Note: the PDK is modified. The flow below ran on ASAP7 with modified .lib files, in which the cells' delays, pin capacitances and power were randomly rescaled. The results are therefore not those of the original ASAP7. The other PDK files (.lef, .gds, wire RC) are unchanged.

--- src/rtl/apo_node_injector_if.sv ---
// Host/router-facing signal bundle for the circulant node injector.
// The master side (host, router model) drives requests and link state; the slave side is the injector.
interface apo_node_injector_if;
  logic [7:0]  router_name;
  logic        req_valid;
  logic [7:0]  req_dest;
  logic        req_ready;
  logic [3:0]  link_valid;
  logic [16:0] out_free;
  logic        out_data;
  logic        bad_dest;
  logic [15:0] tx_count;
  logic [15:0] rx_count;
  logic [7:0]  coll_count;

  modport master (
    output router_name, req_valid, req_dest, link_valid, out_data,
    input  req_ready, out_free, bad_dest, tx_count, rx_count, coll_count
  );

  modport slave (
    input  router_name, req_valid, req_dest, link_valid, out_data,
    output req_ready, out_free, bad_dest, tx_count, rx_count, coll_count
  );
endinterface

--- src/rtl/apo_node_injector.sv ---
// Node injector: queues host destinations and injects them into the router's free slot
// when transit links are idle, forcing injection after a bounded starvation period.
module apo_node_injector #(
  parameter int NODES      = 144,
  parameter int DEPTH      = 4,
  parameter int MIN_GAP    = 2,
  parameter int STARVE_LIM = 16
) (
  input logic               clk,
  input logic               rst,
  apo_node_injector_if.slave bus
);

  localparam int AW       = (DEPTH > 1) ? $clog2(DEPTH) : 1;
  localparam int CW       = $clog2(DEPTH + 1);
  localparam int SW       = (STARVE_LIM > 1) ? $clog2(STARVE_LIM) : 1;
  localparam int GAP_LAST = (MIN_GAP > 0) ? MIN_GAP - 1 : 0;
  localparam int GW       = $clog2(GAP_LAST + 2);
  localparam logic [8:0] NODES_LIM = 9'(NODES);

  typedef enum logic [1:0] {IDLE, ARMED, GAP} state_t;

  state_t          state, state_nxt;
  logic [7:0]      fifo_mem [DEPTH];
  logic [AW-1:0]   wr_ptr, rd_ptr;
  logic [CW-1:0]   count, count_nxt;
  logic [SW-1:0]   starve_cnt;
  logic [GW-1:0]   gap_cnt;
  logic            req_ready_p1;
  logic            bad_dest_p1;
  logic [15:0]     tx_cnt, rx_cnt;
  logic [7:0]      coll_cnt;
  logic            accept, dest_ok, push, pop;
  logic            inject, forced;
  logic [16:0]     out_free_c;
  logic            unused_router;

  function automatic logic [AW-1:0] ptr_inc(input logic [AW-1:0] p);
    return (p == AW'(DEPTH - 1)) ? '0 : p + 1'b1;
  endfunction

  function automatic logic [7:0] sat_inc8(input logic [7:0] v);
    return (v == 8'hFF) ? v : v + 8'd1;
  endfunction

  // router_name only matters to the router's own addressing; local delivery needs no special path.
  assign unused_router = ^bus.router_name;

  assign accept  = bus.req_valid & req_ready_p1;
  assign dest_ok = ({1'b0, bus.req_dest} < NODES_LIM);
  assign push    = accept & dest_ok;
  assign pop     = inject;

  // ---- stage p0: request FIFO and registered handshake ----
  always_comb begin
    count_nxt = count;
    if (push && !pop)
      count_nxt = count + 1'b1;
    else if (pop && !push)
      count_nxt = count - 1'b1;
  end

  always_ff @(posedge clk) begin
    if (push)
      fifo_mem[wr_ptr] <= bus.req_dest;
  end

  always_ff @(posedge clk) begin
    if (rst) begin
      wr_ptr       <= '0;
      rd_ptr       <= '0;
      count        <= '0;
      req_ready_p1 <= 1'b1;
      bad_dest_p1  <= 1'b0;
    end else begin
      if (push)
        wr_ptr <= ptr_inc(wr_ptr);
      if (pop)
        rd_ptr <= ptr_inc(rd_ptr);
      count        <= count_nxt;
      // Ready follows next-cycle occupancy, so a full FIFO never accepts on the cycle it pops.
      req_ready_p1 <= (count_nxt != CW'(DEPTH));
      bad_dest_p1  <= accept & ~dest_ok;
    end
  end

  // ---- stage p0: injection FSM ----
  always_ff @(posedge clk) begin
    if (rst)
      state <= IDLE;
    else
      state <= state_nxt;
  end

  always_comb begin
    state_nxt = state;
    case (state)
      IDLE:    if (count != '0) state_nxt = ARMED;
      ARMED:   if (inject) state_nxt = GAP;
      GAP:     if (gap_cnt == GW'(GAP_LAST))
                 state_nxt = (count != '0) ? ARMED : IDLE;
      default: state_nxt = IDLE;
    endcase
  end

  always_comb begin
    inject     = 1'b0;
    forced     = 1'b0;
    out_free_c = '0;
    if (!rst && state == ARMED && count != '0) begin
      if (bus.link_valid == 4'b0000) begin
        inject = 1'b1;
      end else if (starve_cnt == SW'(STARVE_LIM - 1)) begin
        inject = 1'b1;
        forced = 1'b1;
      end
    end
    if (inject)
      out_free_c = {1'b1, 8'h00, fifo_mem[rd_ptr]};
  end

  always_ff @(posedge clk) begin
    if (rst || state != ARMED || inject)
      starve_cnt <= '0;
    else
      starve_cnt <= starve_cnt + 1'b1;
  end

  always_ff @(posedge clk) begin
    if (rst || state != GAP)
      gap_cnt <= '0;
    else
      gap_cnt <= gap_cnt + 1'b1;
  end

  // ---- stage p1: statistics ----
  always_ff @(posedge clk) begin
    if (rst) begin
      tx_cnt   <= '0;
      rx_cnt   <= '0;
      coll_cnt <= '0;
    end else begin
      if (inject)
        tx_cnt <= tx_cnt + 16'd1;
      if (bus.out_data)
        rx_cnt <= rx_cnt + 16'd1;
      if (forced)
        coll_cnt <= sat_inc8(coll_cnt);
    end
  end

  assign bus.req_ready  = req_ready_p1;
  assign bus.bad_dest   = bad_dest_p1 & ~rst;
  assign bus.out_free   = out_free_c;
  assign bus.tx_count   = tx_cnt;
  assign bus.rx_count   = rx_cnt;
  assign bus.coll_count = coll_cnt;

endmodule

--- src/flat_wrapper.sv ---
// flat-port wrapper written by rule: the top's interface ports become plain ports
module apo_node_injector_flat 
#(
  parameter int NODES      = 144,
  parameter int DEPTH      = 4,
  parameter int MIN_GAP    = 2,
  parameter int STARVE_LIM = 16
)
  (clk, rst, bus_router_name, bus_req_valid, bus_req_dest, bus_link_valid, bus_out_data, bus_req_ready, bus_out_free, bus_bad_dest, bus_tx_count, bus_rx_count, bus_coll_count);
  apo_node_injector_if bus_i ();
  input logic clk;
  input logic rst;
  input wire logic [$bits(bus_i.router_name)-1:0] bus_router_name;
  input wire logic [$bits(bus_i.req_valid)-1:0] bus_req_valid;
  input wire logic [$bits(bus_i.req_dest)-1:0] bus_req_dest;
  input wire logic [$bits(bus_i.link_valid)-1:0] bus_link_valid;
  input wire logic [$bits(bus_i.out_data)-1:0] bus_out_data;
  output wire logic [$bits(bus_i.req_ready)-1:0] bus_req_ready;
  output wire logic [$bits(bus_i.out_free)-1:0] bus_out_free;
  output wire logic [$bits(bus_i.bad_dest)-1:0] bus_bad_dest;
  output wire logic [$bits(bus_i.tx_count)-1:0] bus_tx_count;
  output wire logic [$bits(bus_i.rx_count)-1:0] bus_rx_count;
  output wire logic [$bits(bus_i.coll_count)-1:0] bus_coll_count;
  assign bus_i.router_name = bus_router_name;
  assign bus_i.req_valid = bus_req_valid;
  assign bus_i.req_dest = bus_req_dest;
  assign bus_i.link_valid = bus_link_valid;
  assign bus_i.out_data = bus_out_data;
  assign bus_req_ready = bus_i.req_ready;
  assign bus_out_free = bus_i.out_free;
  assign bus_bad_dest = bus_i.bad_dest;
  assign bus_tx_count = bus_i.tx_count;
  assign bus_rx_count = bus_i.rx_count;
  assign bus_coll_count = bus_i.coll_count;
  apo_node_injector #(.NODES(NODES), .DEPTH(DEPTH), .MIN_GAP(MIN_GAP), .STARVE_LIM(STARVE_LIM)) u_core (.clk(clk), .rst(rst), .bus(bus_i));
endmodule
--- config.mk ---
export PLATFORM = asap7
export DESIGN_NAME = apo_node_injector_flat
export DESIGN_NICKNAME = d
export VERILOG_FILES = /design/src/rtl/apo_node_injector_if.sv /design/src/rtl/apo_node_injector.sv /design/src/flat_wrapper.sv
export SDC_FILE = /design/constraint.sdc
export NUM_CORES = 1
export LEC_CHECK = 0
export BUFFER_PORTS_ARGS = -buffer_cell BUFx2_ASAP7_75t_R
export CAP_MARGIN = 20
export CORE_UTILIZATION = 50
export CORNER = TC
export DETAILED_ROUTE_END_ITERATION = 12
export PLACE_DENSITY = 0.73
export SETUP_SLACK_MARGIN = 2.0
export SYNTH_ARGS = -nofsm -noshare
export SYNTH_HDL_FRONTEND = slang
export SYNTH_SLANG_ARGS = --single-unit
export TC_NLDM_LIB_FILES = /design/modified/asap7sc7p5t_AO_RVT_TT_nldm_211120.lib /design/modified/asap7sc7p5t_INVBUF_RVT_TT_nldm_220122.lib /design/modified/asap7sc7p5t_OA_RVT_TT_nldm_211120.lib /design/modified/asap7sc7p5t_SIMPLE_RVT_TT_nldm_211120.lib /design/modified/asap7sc7p5t_SEQ_RVT_TT_nldm_220123.lib
--- constraint.sdc ---
# times in ps, capacitances in fF
create_clock -name clk -period 270 [get_ports clk]
set_input_delay 27 -clock clk [delete_from_list [all_inputs] [get_ports clk]]
set_output_delay 27 -clock clk [all_outputs]
set_load 2 [all_outputs]
--- asap7_excerpts/config.mk ---
# Excerpt of asap7/config.mk
# A value set with ?= is a default, which the design's own settings replace.
export DONT_USE_CELLS          = *x1p*_ASAP7* *xp*_ASAP7*
export DONT_USE_CELLS          += SDF* ICG*
export IO_PLACER_H             ?= M4
export IO_PLACER_V             ?= M5
export PLACE_DENSITY ?= 0.60
export MIN_ROUTING_LAYER       ?= M2
export MIN_CLK_ROUTING_LAYER   ?= M4
export MAX_ROUTING_LAYER       ?= M7
--- asap7_excerpts/tech.lef ---
# Excerpt of asap7/lef/asap7_tech_1x_201209.lef
LAYER M1
  TYPE ROUTING ;
  DIRECTION VERTICAL ;
  PITCH 0.036 ;
  WIDTH 0.018 ;
END M1
LAYER M2
  TYPE ROUTING ;
  DIRECTION HORIZONTAL ;
  WIDTH 0.018 ;
  PITCH 0.045 0.036 ;
END M2
LAYER M3
  TYPE ROUTING ;
  DIRECTION VERTICAL ;
  PITCH 0.036 ;
  WIDTH 0.018 ;
END M3
LAYER M4
  TYPE ROUTING ;
  DIRECTION HORIZONTAL ;
  PITCH 0.048 ;
  WIDTH 0.024 ;
END M4
LAYER M5
  TYPE ROUTING ;
  DIRECTION VERTICAL ;
  PITCH 0.048 ;
  WIDTH 0.024 ;
END M5
LAYER M6
  TYPE ROUTING ;
  DIRECTION HORIZONTAL ;
  PITCH 0.064 ;
  WIDTH 0.032 ;
END M6
LAYER M7
  TYPE ROUTING ;
  DIRECTION VERTICAL ;
  PITCH 0.064 ;
  WIDTH 0.032 ;
  TYPE ROUTING ;
  DIRECTION VERTICAL ;
END M7
# Excerpt of asap7/lef/asap7sc7p5t_28_R_1x_220121a.lef
SITE asap7sc7p5t
  CLASS CORE ;
  SIZE 0.054 BY 0.270 ;
END asap7sc7p5t
--- asap7_excerpts/setRC.tcl ---
# Excerpt of asap7/setRC.tcl
# Resistance in kohm and capacitance in fF, per um of wire. Final timing uses extracted values instead.
set_layer_rc -layer M2 -resistance 4.62311E-02 -capacitance 1.84542E-01
set_layer_rc -layer M3 -resistance 3.63251E-02 -capacitance 1.53955E-01
set_layer_rc -layer M4 -resistance 2.03083E-02 -capacitance 1.89434E-01
set_layer_rc -layer M5 -resistance 1.93005E-02 -capacitance 1.71593E-01
set_layer_rc -layer M6 -resistance 1.18619E-02 -capacitance 1.76146E-01
set_layer_rc -layer M7 -resistance 1.25311E-02 -capacitance 1.47030E-01
set_wire_rc -signal -resistance 3.23151E-02 -capacitance 1.73323E-01
set_wire_rc -clock -resistance 5.13971E-02 -capacitance 1.44549E-01
--- asap7_excerpts/modified/cells.lib ---
/* modified .lib (not the original values) */
/* An excerpt, not the whole library; the values are the modified ones that the flow read. Cells:
   for some kinds of gate, the type with the most instances after synthesis of the first run. Some
   cells of the worst setup path after layout of the first run are included. Delay tables are given
   for some arcs of that path, cut to the rows and columns near its slews and loads. Further tables
   are examples, with their first few index points only. Units and nominal conditions, the same in
   each file, are given once. Other cells, attributes and tables are omitted. */
/* /design/modified/asap7sc7p5t_AO_RVT_TT_nldm_211120.lib (modified) */
library (asap7sc7p5t_AO_RVT_TT_nldm_211120) {
  delay_model : table_lookup;
  capacitive_load_unit (1,ff);
  leakage_power_unit : "1pW";
  time_unit : "1ps";
  voltage_unit : "1V";
  nom_voltage : 0.7;
  lu_table_template (delay_template_7x7_x1) {
    variable_1 : input_net_transition;
    variable_2 : total_output_net_capacitance;
  }
  cell (AO21x1_ASAP7_75t_R) {
    area : 0.08748;
    leakage_power () {
      value : 225.679;
    }
    pin (Y) {
      direction : output;
      function : "(A1 * A2) + (B)";
      timing () {
        related_pin : "A1";
        timing_sense : positive_unate;
        timing_type : combinational;
        cell_rise (delay_template_7x7_x1) {
          index_1 ("5, 10, 20");
          index_2 ("0.72, 1.44");
          values ( \
            "15.6505, 18.7223", \
            "16.6904, 19.7607", \
            "18.6007, 21.6742" \
          );
        }
      }
    }
    pin (A1) {
      direction : input;
      capacitance : 0.650549;
    }
    pin (A2) {
      direction : input;
      capacitance : 0.666923;
    }
    pin (B) {
      direction : input;
      capacitance : 0.667762;
    }
  }
}
/* /design/modified/asap7sc7p5t_INVBUF_RVT_TT_nldm_220122.lib (modified) */
library (asap7sc7p5t_INVBUF_RVT_TT_nldm_211120) {
  lu_table_template (delay_template_7x7_x1) {
    variable_1 : input_net_transition;
    variable_2 : total_output_net_capacitance;
  }
  power_lut_template (power_template_7x7_x1) {
    variable_1 : input_transition_time;
    variable_2 : total_output_net_capacitance;
  }
  cell (BUFx10_ASAP7_75t_R) {
    area : 0.20412;
    pin (Y) {
      direction : output;
      function : "A";
      timing () {
        related_pin : "A";
        timing_sense : positive_unate;
        timing_type : combinational;
        cell_rise (delay_template_7x7_x1) {
          index_1 ("20, 40");
          index_2 ("23.04, 46.08, 92.16");
          values ( \
            "28.4966, 36.8704, 53.1565", \
            "33.781, 42.208, 58.4842" \
          );
        }
      }
    }
    pin (A) {
      direction : input;
      capacitance : 1.4604;
    }
  }
  cell (BUFx2_ASAP7_75t_R) {
    area : 0.0729;
    leakage_power () {
      value : 207.368;
    }
    pin (Y) {
      direction : output;
      function : "A";
      timing () {
        related_pin : "A";
        timing_sense : positive_unate;
        timing_type : combinational;
        cell_fall (delay_template_7x7_x1) {
          index_1 ("5, 10, 20");
          index_2 ("1.44, 2.88");
          values ( \
            "15.6987, 18.29", \
            "17.1312, 19.741", \
            "20.2592, 22.7962" \
          );
        }
      }
    }
    pin (A) {
      direction : input;
      capacitance : 0.646478;
    }
  }
  cell (INVx1_ASAP7_75t_R) {
    area : 0.04374;
    leakage_power () {
      value : 79.2961;
    }
    pin (Y) {
      direction : output;
      function : "!A";
      timing () {
        related_pin : "A";
        timing_sense : negative_unate;
        timing_type : combinational;
        cell_rise (delay_template_7x7_x1) {
          index_1 ("5, 10, 20");
          index_2 ("0.72, 1.44");
          values ( \
            "6.83808, 9.74284", \
            "8.61237, 11.4997", \
            "11.4773, 15.1159" \
          );
        }
      }
      internal_power () {
        related_pin : "A";
        rise_power (power_template_7x7_x1) {
          index_1 ("5, 10, 20");
          index_2 ("0.72, 1.44");
          values ( \
            "0.187227, 0.192126", \
            "0.179005, 0.183627", \
            "0.176122, 0.179043" \
          );
        }
      }
    }
    pin (A) {
      direction : input;
      capacitance : 0.799707;
    }
  }
}
/* /design/modified/asap7sc7p5t_OA_RVT_TT_nldm_211120.lib (modified) */
library (asap7sc7p5t_OA_RVT_TT_nldm_211120) {
  lu_table_template (delay_template_7x7_x1) {
    variable_1 : input_net_transition;
    variable_2 : total_output_net_capacitance;
  }
  cell (OA21x2_ASAP7_75t_R) {
    area : 0.10206;
    leakage_power () {
      value : 216.943;
    }
    pin (Y) {
      direction : output;
      function : "(A1 * B) + (A2 * B)";
      timing () {
        related_pin : "A1";
        timing_sense : positive_unate;
        timing_type : combinational;
        cell_fall (delay_template_7x7_x1) {
          index_1 ("5, 10, 20");
          index_2 ("1.44, 2.88");
          values ( \
            "19.8031, 22.6968", \
            "20.8469, 23.7327", \
            "22.9415, 25.8239" \
          );
        }
      }
    }
    pin (A1) {
      direction : input;
      capacitance : 0.682261;
    }
    pin (A2) {
      direction : input;
      capacitance : 0.719416;
    }
    pin (B) {
      direction : input;
      capacitance : 0.704364;
    }
  }
}
/* /design/modified/asap7sc7p5t_SIMPLE_RVT_TT_nldm_211120.lib (modified) */
library (asap7sc7p5t_SIMPLE_RVT_TT_nldm_211120) {
  lu_table_template (delay_template_7x7_x1) {
    variable_1 : input_net_transition;
    variable_2 : total_output_net_capacitance;
  }
  power_lut_template (power_template_7x7_x1) {
    variable_1 : input_transition_time;
    variable_2 : total_output_net_capacitance;
  }
  cell (AND3x1_ASAP7_75t_R) {
    area : 0.08748;
    leakage_power () {
      value : 100.76;
    }
    pin (Y) {
      direction : output;
      function : "(A * B * C)";
      timing () {
        related_pin : "A";
        timing_sense : positive_unate;
        timing_type : combinational;
        cell_rise (delay_template_7x7_x1) {
          index_1 ("5, 10, 20");
          index_2 ("0.72, 1.44, 2.88");
          values ( \
            "12.4848, 14.6408, 18.3279", \
            "13.2234, 15.4064, 19.0511", \
            "14.8571, 16.9773, 20.6579" \
          );
        }
      }
    }
    pin (A) {
      direction : input;
      capacitance : 0.719501;
    }
    pin (B) {
      direction : input;
      capacitance : 0.674678;
    }
    pin (C) {
      direction : input;
      capacitance : 0.673794;
    }
  }
  cell (NAND2x1_ASAP7_75t_R) {
    area : 0.08748;
    leakage_power () {
      value : 88.4984;
    }
    pin (Y) {
      direction : output;
      function : "(!A) + (!B)";
      timing () {
        related_pin : "B";
        timing_sense : negative_unate;
        timing_type : combinational;
        cell_fall (delay_template_7x7_x1) {
          index_1 ("20, 40, 80");
          index_2 ("0.72, 1.44, 2.88");
          values ( \
            "8.88775, 11.4047, 15.4388", \
            "11.2262, 14.7023, 20.1554", \
            "13.9036, 18.6075, 26.1177" \
          );
        }
      }
      internal_power () {
        related_pin : "B";
        rise_power (power_template_7x7_x1) {
          index_1 ("5, 10, 20");
          index_2 ("0.72, 1.44");
          values ( \
            "0.242369, 0.25201", \
            "0.232834, 0.240388", \
            "0.223401, 0.229149" \
          );
        }
      }
    }
    pin (A) {
      direction : input;
      capacitance : 1.16842;
    }
    pin (B) {
      direction : input;
      capacitance : 1.16859;
    }
  }
  cell (NOR2x1_ASAP7_75t_R) {
    area : 0.08748;
    leakage_power () {
      value : 74.6771;
    }
    pin (Y) {
      direction : output;
      function : "(!A * !B)";
      timing () {
        related_pin : "A";
        timing_sense : negative_unate;
        timing_type : combinational;
        cell_rise (delay_template_7x7_x1) {
          index_1 ("5, 10, 20");
          index_2 ("0.72, 1.44");
          values ( \
            "6.64724, 8.65669", \
            "7.72415, 9.74946", \
            "9.43397, 11.6876" \
          );
        }
      }
    }
    pin (A) {
      direction : input;
      capacitance : 1.36185;
    }
    pin (B) {
      direction : input;
      capacitance : 1.38336;
    }
  }
  cell (OR3x1_ASAP7_75t_R) {
    area : 0.08748;
    leakage_power () {
      value : 196.585;
    }
    pin (Y) {
      direction : output;
      function : "(A) + (B) + (C)";
      timing () {
        related_pin : "A";
        timing_sense : positive_unate;
        timing_type : combinational;
        cell_rise (delay_template_7x7_x1) {
          index_1 ("5, 10");
          index_2 ("0.72, 1.44, 2.88");
          values ( \
            "7.71673, 9.4917, 12.8648", \
            "8.68863, 10.4602, 13.8387" \
          );
        }
      }
    }
    pin (A) {
      direction : input;
      capacitance : 0.68615;
    }
    pin (B) {
      direction : input;
      capacitance : 0.641552;
    }
    pin (C) {
      direction : input;
      capacitance : 0.641884;
    }
  }
  cell (TIELOx1_ASAP7_75t_R) {
    area : 0.04374;
    leakage_power () {
      value : 3.19529;
    }
    pin (L) {
      direction : output;
      function : "0";
    }
  }
  cell (XNOR2x2_ASAP7_75t_R) {
    area : 0.16038;
    leakage_power () {
      value : 425.767;
    }
    pin (Y) {
      direction : output;
      function : "(A * B) + (!A * !B)";
      timing () {
        related_pin : "A";
        timing_sense : positive_unate;
        timing_type : combinational;
        when : "B";
        cell_rise (delay_template_7x7_x1) {
          index_1 ("5, 10");
          index_2 ("1.44, 2.88, 5.76");
          values ( \
            "21.8972, 25.5927, 31.939", \
            "23.0518, 26.7467, 33.0943" \
          );
        }
      }
    }
    pin (A) {
      direction : input;
      capacitance : 1.00183;
    }
    pin (B) {
      direction : input;
      capacitance : 0.968558;
    }
  }
}
/* /design/modified/asap7sc7p5t_SEQ_RVT_TT_nldm_220123.lib (modified) */
library (asap7sc7p5t_SEQ_RVT_TT_nldm_220123) {
  lu_table_template (delay_template_7x7) {
    variable_1 : input_net_transition;
    variable_2 : total_output_net_capacitance;
  }
  power_lut_template (passive_power_template_7x1) {
    variable_1 : input_transition_time;
  }
  cell (DFFHQNx1_ASAP7_75t_R) {
    area : 0.2916;
    leakage_power () {
      value : 383.661;
    }
    pin (QN) {
      direction : output;
      function : "IQN";
      timing () {
        related_pin : "CLK";
        timing_sense : non_unate;
        timing_type : rising_edge;
        cell_rise (delay_template_7x7) {
          index_1 ("10, 20, 40");
          index_2 ("1.44, 2.88, 5.76");
          values ( \
            "52.9548, 60.8135, 73.9863", \
            "56.1819, 64.0397, 77.2136", \
            "61.5309, 69.3943, 82.5639" \
          );
        }
      }
    }
    pin (CLK) {
      direction : input;
      capacitance : 0.583925;
      internal_power () {
        when : "(!D * !QN)";
        fall_power (passive_power_template_7x1) {
          index_1 ("5, 10");
          values ( \
            "0.568099, 0.564701" \
          );
        }
      }
    }
    pin (D) {
      direction : input;
      capacitance : 0.687351;
    }
    ff (IQN,IQNN) {
      clocked_on : "CLK";
      next_state : "!D";
    }
  }
}
# results with the modified .lib
==> Word level (Yosys, flattened, before mapping) <==
Memory sizes are Yosys's and may differ from the RTL's. A register that Yosys moved wholly into a read port is not among the register bits.
Cells that the tools add are included.
{ "totals": {"ff_bits": 57, "ram_bits": 32, "output_inout_bits": 59, "elab_cells": 76, "mem_count": 1} }
{ "op_classes": {"addsub": 9, "order_cmp": 1, "n_eq_ne": 13, "mux": 19, "n_bitwise": 7, "reduce_logical": 15} }
{ "memory_table": {"columns": ["name", "words", "word_bits", "read_ports", "rd_clocked_by_memory_dff", "write_ports", "line_no", "rtl"], "rows": [
  ["u_core.fifo_mem", 4, 8, 1, 1, 1, "apo_node_injector.sv:24", "logic [7:0] fifo_mem [DEPTH];"]
]} }
{ "op_table": {"columns": ["operator", "count"], "rows": [
  ["16-bit by 1-bit adder with 16-bit output (second input constant)", 2],
  ["17-bit two-way mux", 1],
  ["2-bit two-way mux", 7],
  ["8-bit by 1-bit adder with 8-bit output (second input constant)", 1],
  ["8-bit equality test (second input constant)", 1],
  ["8-bit < comparator (second input constant)", 1],
  ["1-bit two-way mux", 8],
  ["2-bit by 1-bit inequality test with 1-bit output (second input constant)", 4],
  ["2-bit by 1-bit adder with 2-bit output (second input constant)", 3],
  ["2-bit equality test (second input constant)", 3],
  ["3-bit two-way mux", 2],
  ["2-bit case mux with 3 select lines", 1],
  ["4-bit by 1-bit adder with 4-bit output (second input constant)", 1],
  ["1-bit bitwise AND", 4],
  ["2-bit by 1-bit equality test with 1-bit output (second input constant)", 2],
  ["4-bit equality test (second input constant)", 1],
  ["1-bit logical AND", 4],
  ["4-bit logical NOT", 1],
  ["3-bit by 1-bit adder with 3-bit output (second input constant)", 1],
  ["1-bit logical NOT", 3],
  ["1-bit logical OR", 3],
  ["3-bit inequality test (second input constant)", 1],
  ["1-bit NOT", 3],
  ["3-bit AND reduction", 1],
  ["other kinds (5)", 5]
]} }

==> Depth between registers and ports, before layout <==
Gate-level depths: netlist of the first run.
{ "depth": {"depth_word": 8, "depth_mapped": 7, "ltp_nobuf": 5} }

==> Least setup slack after synthesis of the first run <==
Ideal clock, no wire load.
{ "synth_path": {"path_kind": "reg-to-reg", "from": "register u_core.starve_cnt[0]", "to": "register u_core.count[1]", "setup_time_ps": 21.2, "arrival_ps": 198.5, "required_time_ps": 248.8, "path_slack_ps": 50.3, "stages_incl_launch_ff": 7, "period_less_slack_ps": 219.7, "path_cell_list": "DFFHQNx1 -> OR4x1 -> AND2x2 -> BUFx2 -> OA211x2 -> OR3x1 -> AOI21x1"} }
{ "synth_via": {"elab_chain_len": 7, "elab_cells_between_ends": 9, "classes_between": "eq/ne: 1; mux: 5; reduce/logical: 3"} }
{ "synth_lines": {"columns": ["item", "line_no", "rtl"], "rows": [
  ["start: declaration", "apo_node_injector.sv:27", "logic [SW-1:0] starve_cnt;"],
  ["start signal: assignment", "apo_node_injector.sv:126", "starve_cnt <= starve_cnt + 1'b1;"],
  ["4-bit equality test (*)", "apo_node_injector.sv:113", "end else if (starve_cnt == SW'(STARVE_LIM - 1)) begin"],
  ["1-bit two-way mux (*)", "apo_node_injector.sv:113", null],
  ["1-bit two-way mux (*)", "apo_node_injector.sv:111", "if (bus.link_valid == 4'b0000) begin"],
  ["1-bit two-way mux (*)", "apo_node_injector.sv:110", "if (!rst && state == ARMED && count != '0) begin"],
  ["1-bit logical AND / 1-bit logical NOT (equally long branches)", "apo_node_injector.sv:59, apo_node_injector.sv:57", null],
  ["3-bit two-way mux / 1-bit logical AND (equally long branches)", "apo_node_injector.sv:59, apo_node_injector.sv:57", null],
  ["3-bit two-way mux (*)", "apo_node_injector.sv:57", "if (push && !pop)"],
  ["end signal: assignment", "apo_node_injector.sv:80", "count <= count_nxt;"],
  ["end: declaration", "apo_node_injector.sv:26", "logic [CW-1:0] count, count_nxt;"]
]} }
Every way passes the cells marked *; elsewhere a longest branch is shown, timed or not.
A chain may end at the register's enable or synchronous reset.

==> Cells and area after synthesis of the first run, for the excerpt's cell types <==
{ "synth_cell_usage": {"columns": ["cell_type", "count", "area_um2"], "rows": [
  ["DFFHQNx1", 91, 26.536],
  ["INVx1", 68, 2.974],
  ["NAND2x1", 41, 3.587],
  ["AND3x1", 28, 2.449],
  ["OA21x2", 26, 2.654],
  ["AO21x1", 24, 2.100],
  ["BUFx2", 24, 1.750],
  ["OR3x1", 19, 1.662],
  ["NOR2x1", 9, 0.787],
  ["XNOR2x2", 8, 1.283],
  ["TIELOx1", 1, 0.044],
  ["other types (26)", 153, 18.400],
  ["total", 492, 64.225]
]} }

==> Worst setup path after layout of the first run, arc by arc <==
With extracted wires. A load is pins plus wire; the timer also models wire resistance, so a delay can differ from the table's value at that load.
{ "layout_path_start": {"path_kind": "reg-to-output", "launch_clk_at_ps": 56.5} }
{ "layout_arcs": {"columns": ["cell_type", "arc", "edges", "wire_delay_in_ps", "input_slew_ps", "fanout", "output_load_fF", "arc_delay_ps", "out_arrival_ps"], "rows": [
  ["DFFHQNx1", "CLK to QN", "rise to rise", 0.0, 25.4, 1, 1.66, 58.8, 115.3],
  ["BUFx10", "A to Y", "rise to rise", 0.2, 26.5, 32, 32.35, 28.2, 143.6],
  ["NAND2x1", "B to Y", "rise to fall", 13.7, 53.3, 1, 0.56, 11.2, 168.5],
  ["OA211x2", "B to Y", "fall to fall", 0.0, 13.3, 1, 0.75, 29.8, 198.4],
  ["OA21x2", "A1 to Y", "fall to fall", 0.1, 10.8, 1, 0.66, 19.4, 217.9],
  ["BUFx2", "A to Y", "fall to fall", 0.0, 7.1, 1, 2.15, 17.5, 235.4]
]} }
{ "layout_capture": {"arrival_ps": 235.7, "required_time_ps": 243.0, "path_slack_ps": 7.3} }

# results with the modified .lib
==> results.json, run 1 <==
{
  "run_status": "finished clean",
  "finalNetCount": 595,
  "postSynthRegisterBits": 91,
  "drt-total-wl_microns": 1120,
  "length_of_the_first_detailed_routing_pass_in_iterations": 4,
  "synth.avg_cell_area_sq_um": 0.131,
  "final_slew_viol_count": 0,
  "cts-buffers-inserted": 9,
  "drc": 0,
  "synth.largest_area_cell": "DFFHQNx1_ASAP7_75t_R",
  "hpwlAfterDp_microns": 780,
  "regArea_sq_um": 26.5,
  "synth_cell_types": 37,
  "ctsHtreeMaxLevel": 3,
  "critPathArrivalTime_ps": 236,
  "worst-path-max-fanout": 32,
  "fin_worst_skew_ps": 4.77,
  "tritoncts": "built",
  "layout.cells.most_common": "DFFHQNx1_ASAP7_75t_R",
  "floorplan.initialDensity": 0.514,
  "grt.total_usage": 0.0789,
  "grt_setup_unrepaired": "true",
  "floorplan.die.width_microns": 13.3,
  "setup_crit_end_kind": "primary output",
  "antenna_cells": 0,
  "overflow": 0,
  "max-vdd-ir-drop_mv": 11.1,
  "timing.slew.headroom": 0.682,
  "startpoint_type": "register",
  "first_global_vias": 4224,
  "min_delay_path_depth": 3,
  "wl_m2_microns": 446,
  "worstPathRequired_ps": 243,
  "power.clock.fraction": 0.336,
  "maxUsedRoutingLayer": "M5",
  "final_layout_size_suffix_gt1_frac": 0.366,
  "clock_latency_ps": 58,
  "report.final.setup_viol": 0,
  "leakagePower_nw": 104,
  "gpl.final_weighted_congestion": 0.525,
  "p_seq_frac": 0.495,
  "cellPowerDensity_mw_per_mm2": 13500,
  "design_area_sq_um": 72.7,
  "first_pass_grt_wire_length_microns": 1850,
  "area_delta_synth_final_pct": 13.3,
  "worst_pin_slew_ps": 102,
  "grt_max_degree": 43,
  "intPower_w": 0.000729,
  "swShare": 0.256,
  "num_rows": 41,
  "port_buffer_count": 66,
  "portion_of_the_post_synthesis_area_used_by_sequential_elements": 0.413,
  "setup-tns-final_ps": 0,
  "dieArea_sq_um": 178,
  "drt.antenna.violating_nets": 0,
  "core-area_sq_um": 125,
  "min_path_type": "input port to register",
  "routed_wl_m4_microns": 98,
  "pwr-share-comb": 0.170,
  "io_pins": 83,
  "vias_per_cell": 6.73,
  "r2r_cells": 7,
  "multiInputGateArea_sq_um": 31.0,
  "maxClockFrequency_mhz": 3810,
  "cts_max_path_buffers": 2,
  "m3WireLength_microns": 528,
  "timing.setup.critical_path_class": "register to primary output",
  "clock_sinks": 91,
  "wl_per_cell_microns": 1.70,
  "netlist.area_leader.share": 0.413,
  "post-route-min-period_ps": 263,
  "syn-instance-count": 492,
  "die_h_microns": 13.3,
  "cts.clk_slew.worst_paths_ps": 26,
  "timing.final.crit_share": 0.973,
  "cts.root.buffer_cell": "BUFx4_ASAP7_75t_R",
  "fillerInstances": 680,
  "synth.area.top_cells": "DFFHQNx1_ASAP7_75t_R (41%), NAND2x1_ASAP7_75t_R (5.6%), INVx1_ASAP7_75t_R (4.6%)",
  "layout.cells.most_common_list": "DFFHQNx1_ASAP7_75t_R (91), BUFx2_ASAP7_75t_R (80), INVx1_ASAP7_75t_R (67)",
  "ys_warn_count": 1,
  "finalHoldViolCount": 0,
  "placed_area_sq_um": 69.2,
  "drt-initial-drc-count": 116,
  "number_of_vias_after_detailed_routing": 4431,
  "timing.max_cap.violations": 0,
  "synthesis.area_sq_um": 64.2,
  "netSwitchingPower_w": 0.000251
}
[power groups by stage]
stage          logic (W)  registers (W)  clock network [W]
3_5_place_dp    0.000157       0.000503                  0
6_report        0.000166       0.000485           0.000329
3_3_place_gp    0.000156       0.000503                  0
5_1_grt         0.000174       0.000487           0.000346
2_1_floorplan   0.000152       0.000501                  0
4_1_cts         0.000165       0.000486           0.000335
[metal layers]
metal  track usage  up-vias
M4          0.0291       54
M7               0        -
M2           0.175     2363
M3           0.151      220
M5          0.0334        0
M1               -     1794
M6               0        0
[worst paths after layout]
kind | start | end | slack (ps)
worst max-delay path | register | bus_out_free[3] | 7
worst min-delay path | bus_req_dest[3] | u_core.fifo_mem[1][3]$_DFFE_PP_ | 3
worst max register to register | u_core.count[2]$_SDFF_PP0_ | u_core.bus.tx_count[15]$_SDFFE_PP0P_ | 17
worst min register to register | u_core.gap_cnt[0]$_SDFF_PP0_ | u_core.gap_cnt[0]$_SDFF_PP0_ | 57
[worst max-delay path, cell delays in order (launching register included)]
cell,delay [ps]
DFFHQNx1_ASAP7_75t_R,59
BUFx10_ASAP7_75t_R,28
NAND2x1_ASAP7_75t_R,11
OA211x2_ASAP7_75t_R,30
OA21x2_ASAP7_75t_R,19
BUFx2_ASAP7_75t_R,17
[registers in the layout (all words and copies together) (netlist names), named ones only]
register and count:
u_core.count 3, u_core.wr_ptr 2, u_core.starve_cnt 4, u_core.bus.coll_count 8, u_core.gap_cnt 2, u_core.state 2, u_core.fifo_mem 32, u_core.bus.rx_count 16
u_core.bus.req_ready 1, u_core.bad_dest_p1 1, u_core.rd_ptr 2, u_core.bus.tx_count 16
[per-stage QoR]
step	util	hold WS, ps	power, W	setup WS [ps]	cells
2_1_floorplan	-	28.3	0.000652	50.3	499
3_3_place_gp	0.554	43.7	0.000659	42.0	621
3_5_place_dp	0.554	44.1	0.000661	41.2	621
4_1_cts	0.580	1.21	0.000986	5.37	655
5_1_grt	0.582	0.321	0.00101	0.826	658
6_report	0.582	3.05	0.000980	7.35	658
[cell usage after synthesis]
master	count
AND2x2_ASAP7_75t_R	22
AND3x1_ASAP7_75t_R	28
AND4x1_ASAP7_75t_R	20
AND5x1_ASAP7_75t_R	2
AND5x2_ASAP7_75t_R	1
AO211x2_ASAP7_75t_R	1
AO21x1_ASAP7_75t_R	24
AO221x1_ASAP7_75t_R	1
AO31x2_ASAP7_75t_R	1
AOI211x1_ASAP7_75t_R	5
AOI21x1_ASAP7_75t_R	2
AOI221x1_ASAP7_75t_R	1
BUFx12f_ASAP7_75t_R	2
BUFx2_ASAP7_75t_R	24
BUFx3_ASAP7_75t_R	5
BUFx4f_ASAP7_75t_R	2
BUFx6f_ASAP7_75t_R	5
DFFHQNx1_ASAP7_75t_R	91
INVx1_ASAP7_75t_R	68
INVx3_ASAP7_75t_R	1
NAND2x1_ASAP7_75t_R	41
NAND3x1_ASAP7_75t_R	3
NOR2x1_ASAP7_75t_R	9
NOR3x1_ASAP7_75t_R	4
OA211x2_ASAP7_75t_R	20
OA21x2_ASAP7_75t_R	26
OA31x2_ASAP7_75t_R	1
OAI21x1_ASAP7_75t_R	13
OR2x2_ASAP7_75t_R	9
OR3x1_ASAP7_75t_R	19
OR3x2_ASAP7_75t_R	1
OR4x1_ASAP7_75t_R	13
OR5x1_ASAP7_75t_R	9
TIELOx1_ASAP7_75t_R	1
XNOR2x1_ASAP7_75t_R	6
XNOR2x2_ASAP7_75t_R	8
XOR2x2_ASAP7_75t_R	3
[area by class of cell]
class | count | area share
flip-flops and latches | 91 | 0.365
repair buffers | 99 | 0.105
clock inverters | 4 | 0.00361
multi-input cells | 293 | 0.426
tie cells | 8 | 0.00481
inverters | 69 | 0.0421
well taps | 82 | 0.0329
clock buffers | 12 | 0.0206
[timing repair]
action,CTS,global route
pin swaps,0,1
gates resized for setup,2,3
setup buffers,6,3
gates cloned,0,0
endpoints found under the setup margin,9,8
hold buffers,12,0
endpoints found under the hold margin,32,0
[cell families (layout without fill, tap and decap cells)]
group,Yosys count,in the layout,synth area share
AO/OA/AOI/OAI,95,95,0.167
other,1,8,0.000681
flip-flops,91,91,0.413
XOR/XNOR,17,17,0.0438
AND/OR/NAND/NOR,181,181,0.270
buffers and inverters,107,184,0.105
No activity file was read; power rests on OpenSTA's default activity.
==> run 2, diff against run 1 <==
==> constraint.sdc (replaced) <==
# times in ps, capacitances in fF
create_clock -name clk -period 270 [get_ports clk]
set_input_delay 40.5 -clock clk [delete_from_list [all_inputs] [get_ports clk]]
set_output_delay 40.5 -clock clk [all_outputs]
set_load 2 [all_outputs]
# results with the modified .lib
==> results.json, run 2 (synthesis results as in run 1) <==
{
  "maxClockFrequency_mhz": 3640,
  "timing.slew.headroom": 0.680,
  "netSwitchingPower_w": 0.000273,
  "top_register": "u_core.fifo_mem",
  "worst_pin_slew_ps": 102,
  "dieArea_sq_um": 178,
  "number_of_vias_after_detailed_routing": 4422,
  "startpoint_type": "register",
  "hpwlAfterDp_microns": 782,
  "intPower_w": 0.000790,
  "hp-start": "bus_req_valid",
  "grt_setup_unrepaired": "true",
  "violations_in_the_final_reports": "setup timing",
  "wl_per_cell_microns": 1.76,
  "fin_worst_skew_ps": 5.48,
  "cts.root.buffer_cell": "BUFx4_ASAP7_75t_R",
  "min_path_type": "input port to register",
  "die_h_microns": 13.3,
  "first_global_vias": 4279,
  "timing.max_cap.violations": 0,
  "grt.total_usage": 0.0802,
  "timing.setup.critical_path_class": "register to primary output",
  "setup_crit_end_kind": "primary output",
  "setup_slack_ps": -5.07,
  "finalHoldViolCount": 0,
  "timing.final.crit_share": 1.02,
  "pwr-share-comb": 0.154,
  "power.clock.fraction": 0.389,
  "critPathArrivalTime_ps": 235,
  "gpl.final_weighted_congestion": 0.517,
  "grt_max_degree": 43,
  "p_seq_frac": 0.457,
  "leakagePower_nw": 105,
  "reg2reg_launch_point": "u_core.count[2]$_SDFF_PP0_",
  "drt.antenna.violating_nets": 0,
  "largest_register_ff_count": 32,
  "first_pass_grt_wire_length_microns": 1880,
  "drt-total-wl_microns": 1150,
  "layout.cells.most_common": "DFFHQNx1_ASAP7_75t_R",
  "layout.cells.most_common_list": "DFFHQNx1_ASAP7_75t_R (91), BUFx2_ASAP7_75t_R (75), INVx1_ASAP7_75t_R (67)",
  "overflow": 0,
  "cts_max_path_buffers": 2,
  "design_area_sq_um": 73.2,
  "final_layout_size_suffix_gt1_frac": 0.360,
  "post-route-min-period_ps": 275,
  "length_of_the_first_detailed_routing_pass_in_iterations": 4,
  "worstPathRequired_ps": 230,
  "cellPowerDensity_mw_per_mm2": 14500,
  "drc": 0,
  "worst-path-max-fanout": 32,
  "clock_latency_ps": 60,
  "area_delta_synth_final_pct": 14.1,
  "placed_area_sq_um": 69.3,
  "report.final.setup_viol": 7,
  "report.power.total_w": 0.00106,
  "tritoncts": "built",
  "vias_per_cell": 6.78,
  "drt-initial-drc-count": 78,
  "cts.clk_slew.worst_paths_ps": 29,
  "whs_ps": 4.84,
  "run_status": "complete, but fails checks",
  "num_rows": 41,
  "finalNetCount": 589,
  "ctsHtreeMaxLevel": 3,
  "postLayoutCoreUtil": 0.586,
  "port_buffer_count": 66,
  "floorplan.die.width_microns": 13.3,
  "swShare": 0.257,
  "floorplan.initialDensity": 0.514,
  "final_slew_viol_count": 0,
  "core-area_sq_um": 125,
  "cts-buffers-inserted": 9,
  "clock_sinks": 91,
  "max-vdd-ir-drop_mv": 9.74,
  "antenna_cells": 0,
  "io_pins": 83
}
-- run 2: power groups by stage --
stage,sequential (W),combinational (W),clock [W]
2_1_floorplan,0.000501,0.000152,0
3_3_place_gp,0.000503,0.000156,0
3_5_place_dp,0.000504,0.000158,0
4_1_cts,0.000486,0.000162,0.000416
5_1_grt,0.000488,0.000171,0.000427
6_report,0.000486,0.000164,0.000413
-- run 2: metrics by stage --
stage          setup TNS (ps)  worst slack [ps]  cells
2_1_floorplan               0              44.7    499
3_3_place_gp                0              38.2    622
3_5_place_dp                0              36.7    622
4_1_cts                 -23.5             -4.24    648
5_1_grt                  -103             -15.2    652
6_report                -19.8             -5.07    652
-- run 2: path summary, 6_finish.rpt --
kind	endpoint	depth (start not counted)	slack, ps
min reg2reg	u_core.gap_cnt[0]$_SDFF_PP0_	1	56
max	bus_out_free[3]	5	-5
max reg2reg	u_core.bus.tx_count[15]$_SDFFE_PP0P_	6	26
min	u_core.bad_dest_p1$_SDFF_PP0_	3	5
-- run 2: area by class of cell --
type / instances / area [sq um]
clock buffer: 12 / 1.91
timing repair buffer: 93 / 7.16
fill: 657 / 51.7
clock inverter: 4 / 0.802
tap: 82 / 2.39
inverter: 69 / 3.06
tie: 8 / 0.350
sequential: 91 / 26.5
multi-input combinational: 293 / 31.0
-- run 2: metal layers --
metal / routed length [microns] / global-route usage / vias to the layer above
M7: 0 / 0 / -
M6: 0 / 0 / 0
M5: 47 / 0.0320 / 0
M4: 105 / 0.0329 / 54
M3: 540 / 0.154 / 217
M2: 452 / 0.177 / 2370
M1: - / - / 1781
-- run 2: worst max-delay path, stage by stage (launching register included) --
cell                  delay, ps
DFFHQNx1_ASAP7_75t_R         59
BUFx10_ASAP7_75t_R           31
NAND2x1_ASAP7_75t_R          11
OA211x2_ASAP7_75t_R          30
OA21x2_ASAP7_75t_R           20
BUFx2_ASAP7_75t_R            18
-- run 2: repair_timing --
item,in CTS,in global routing
setup buffers,5,0
hold buffers,5,4
endpoints found under the setup margin,9,8
pin swaps,1,0
endpoints found under the hold margin,8,6
resized for setup,5,0
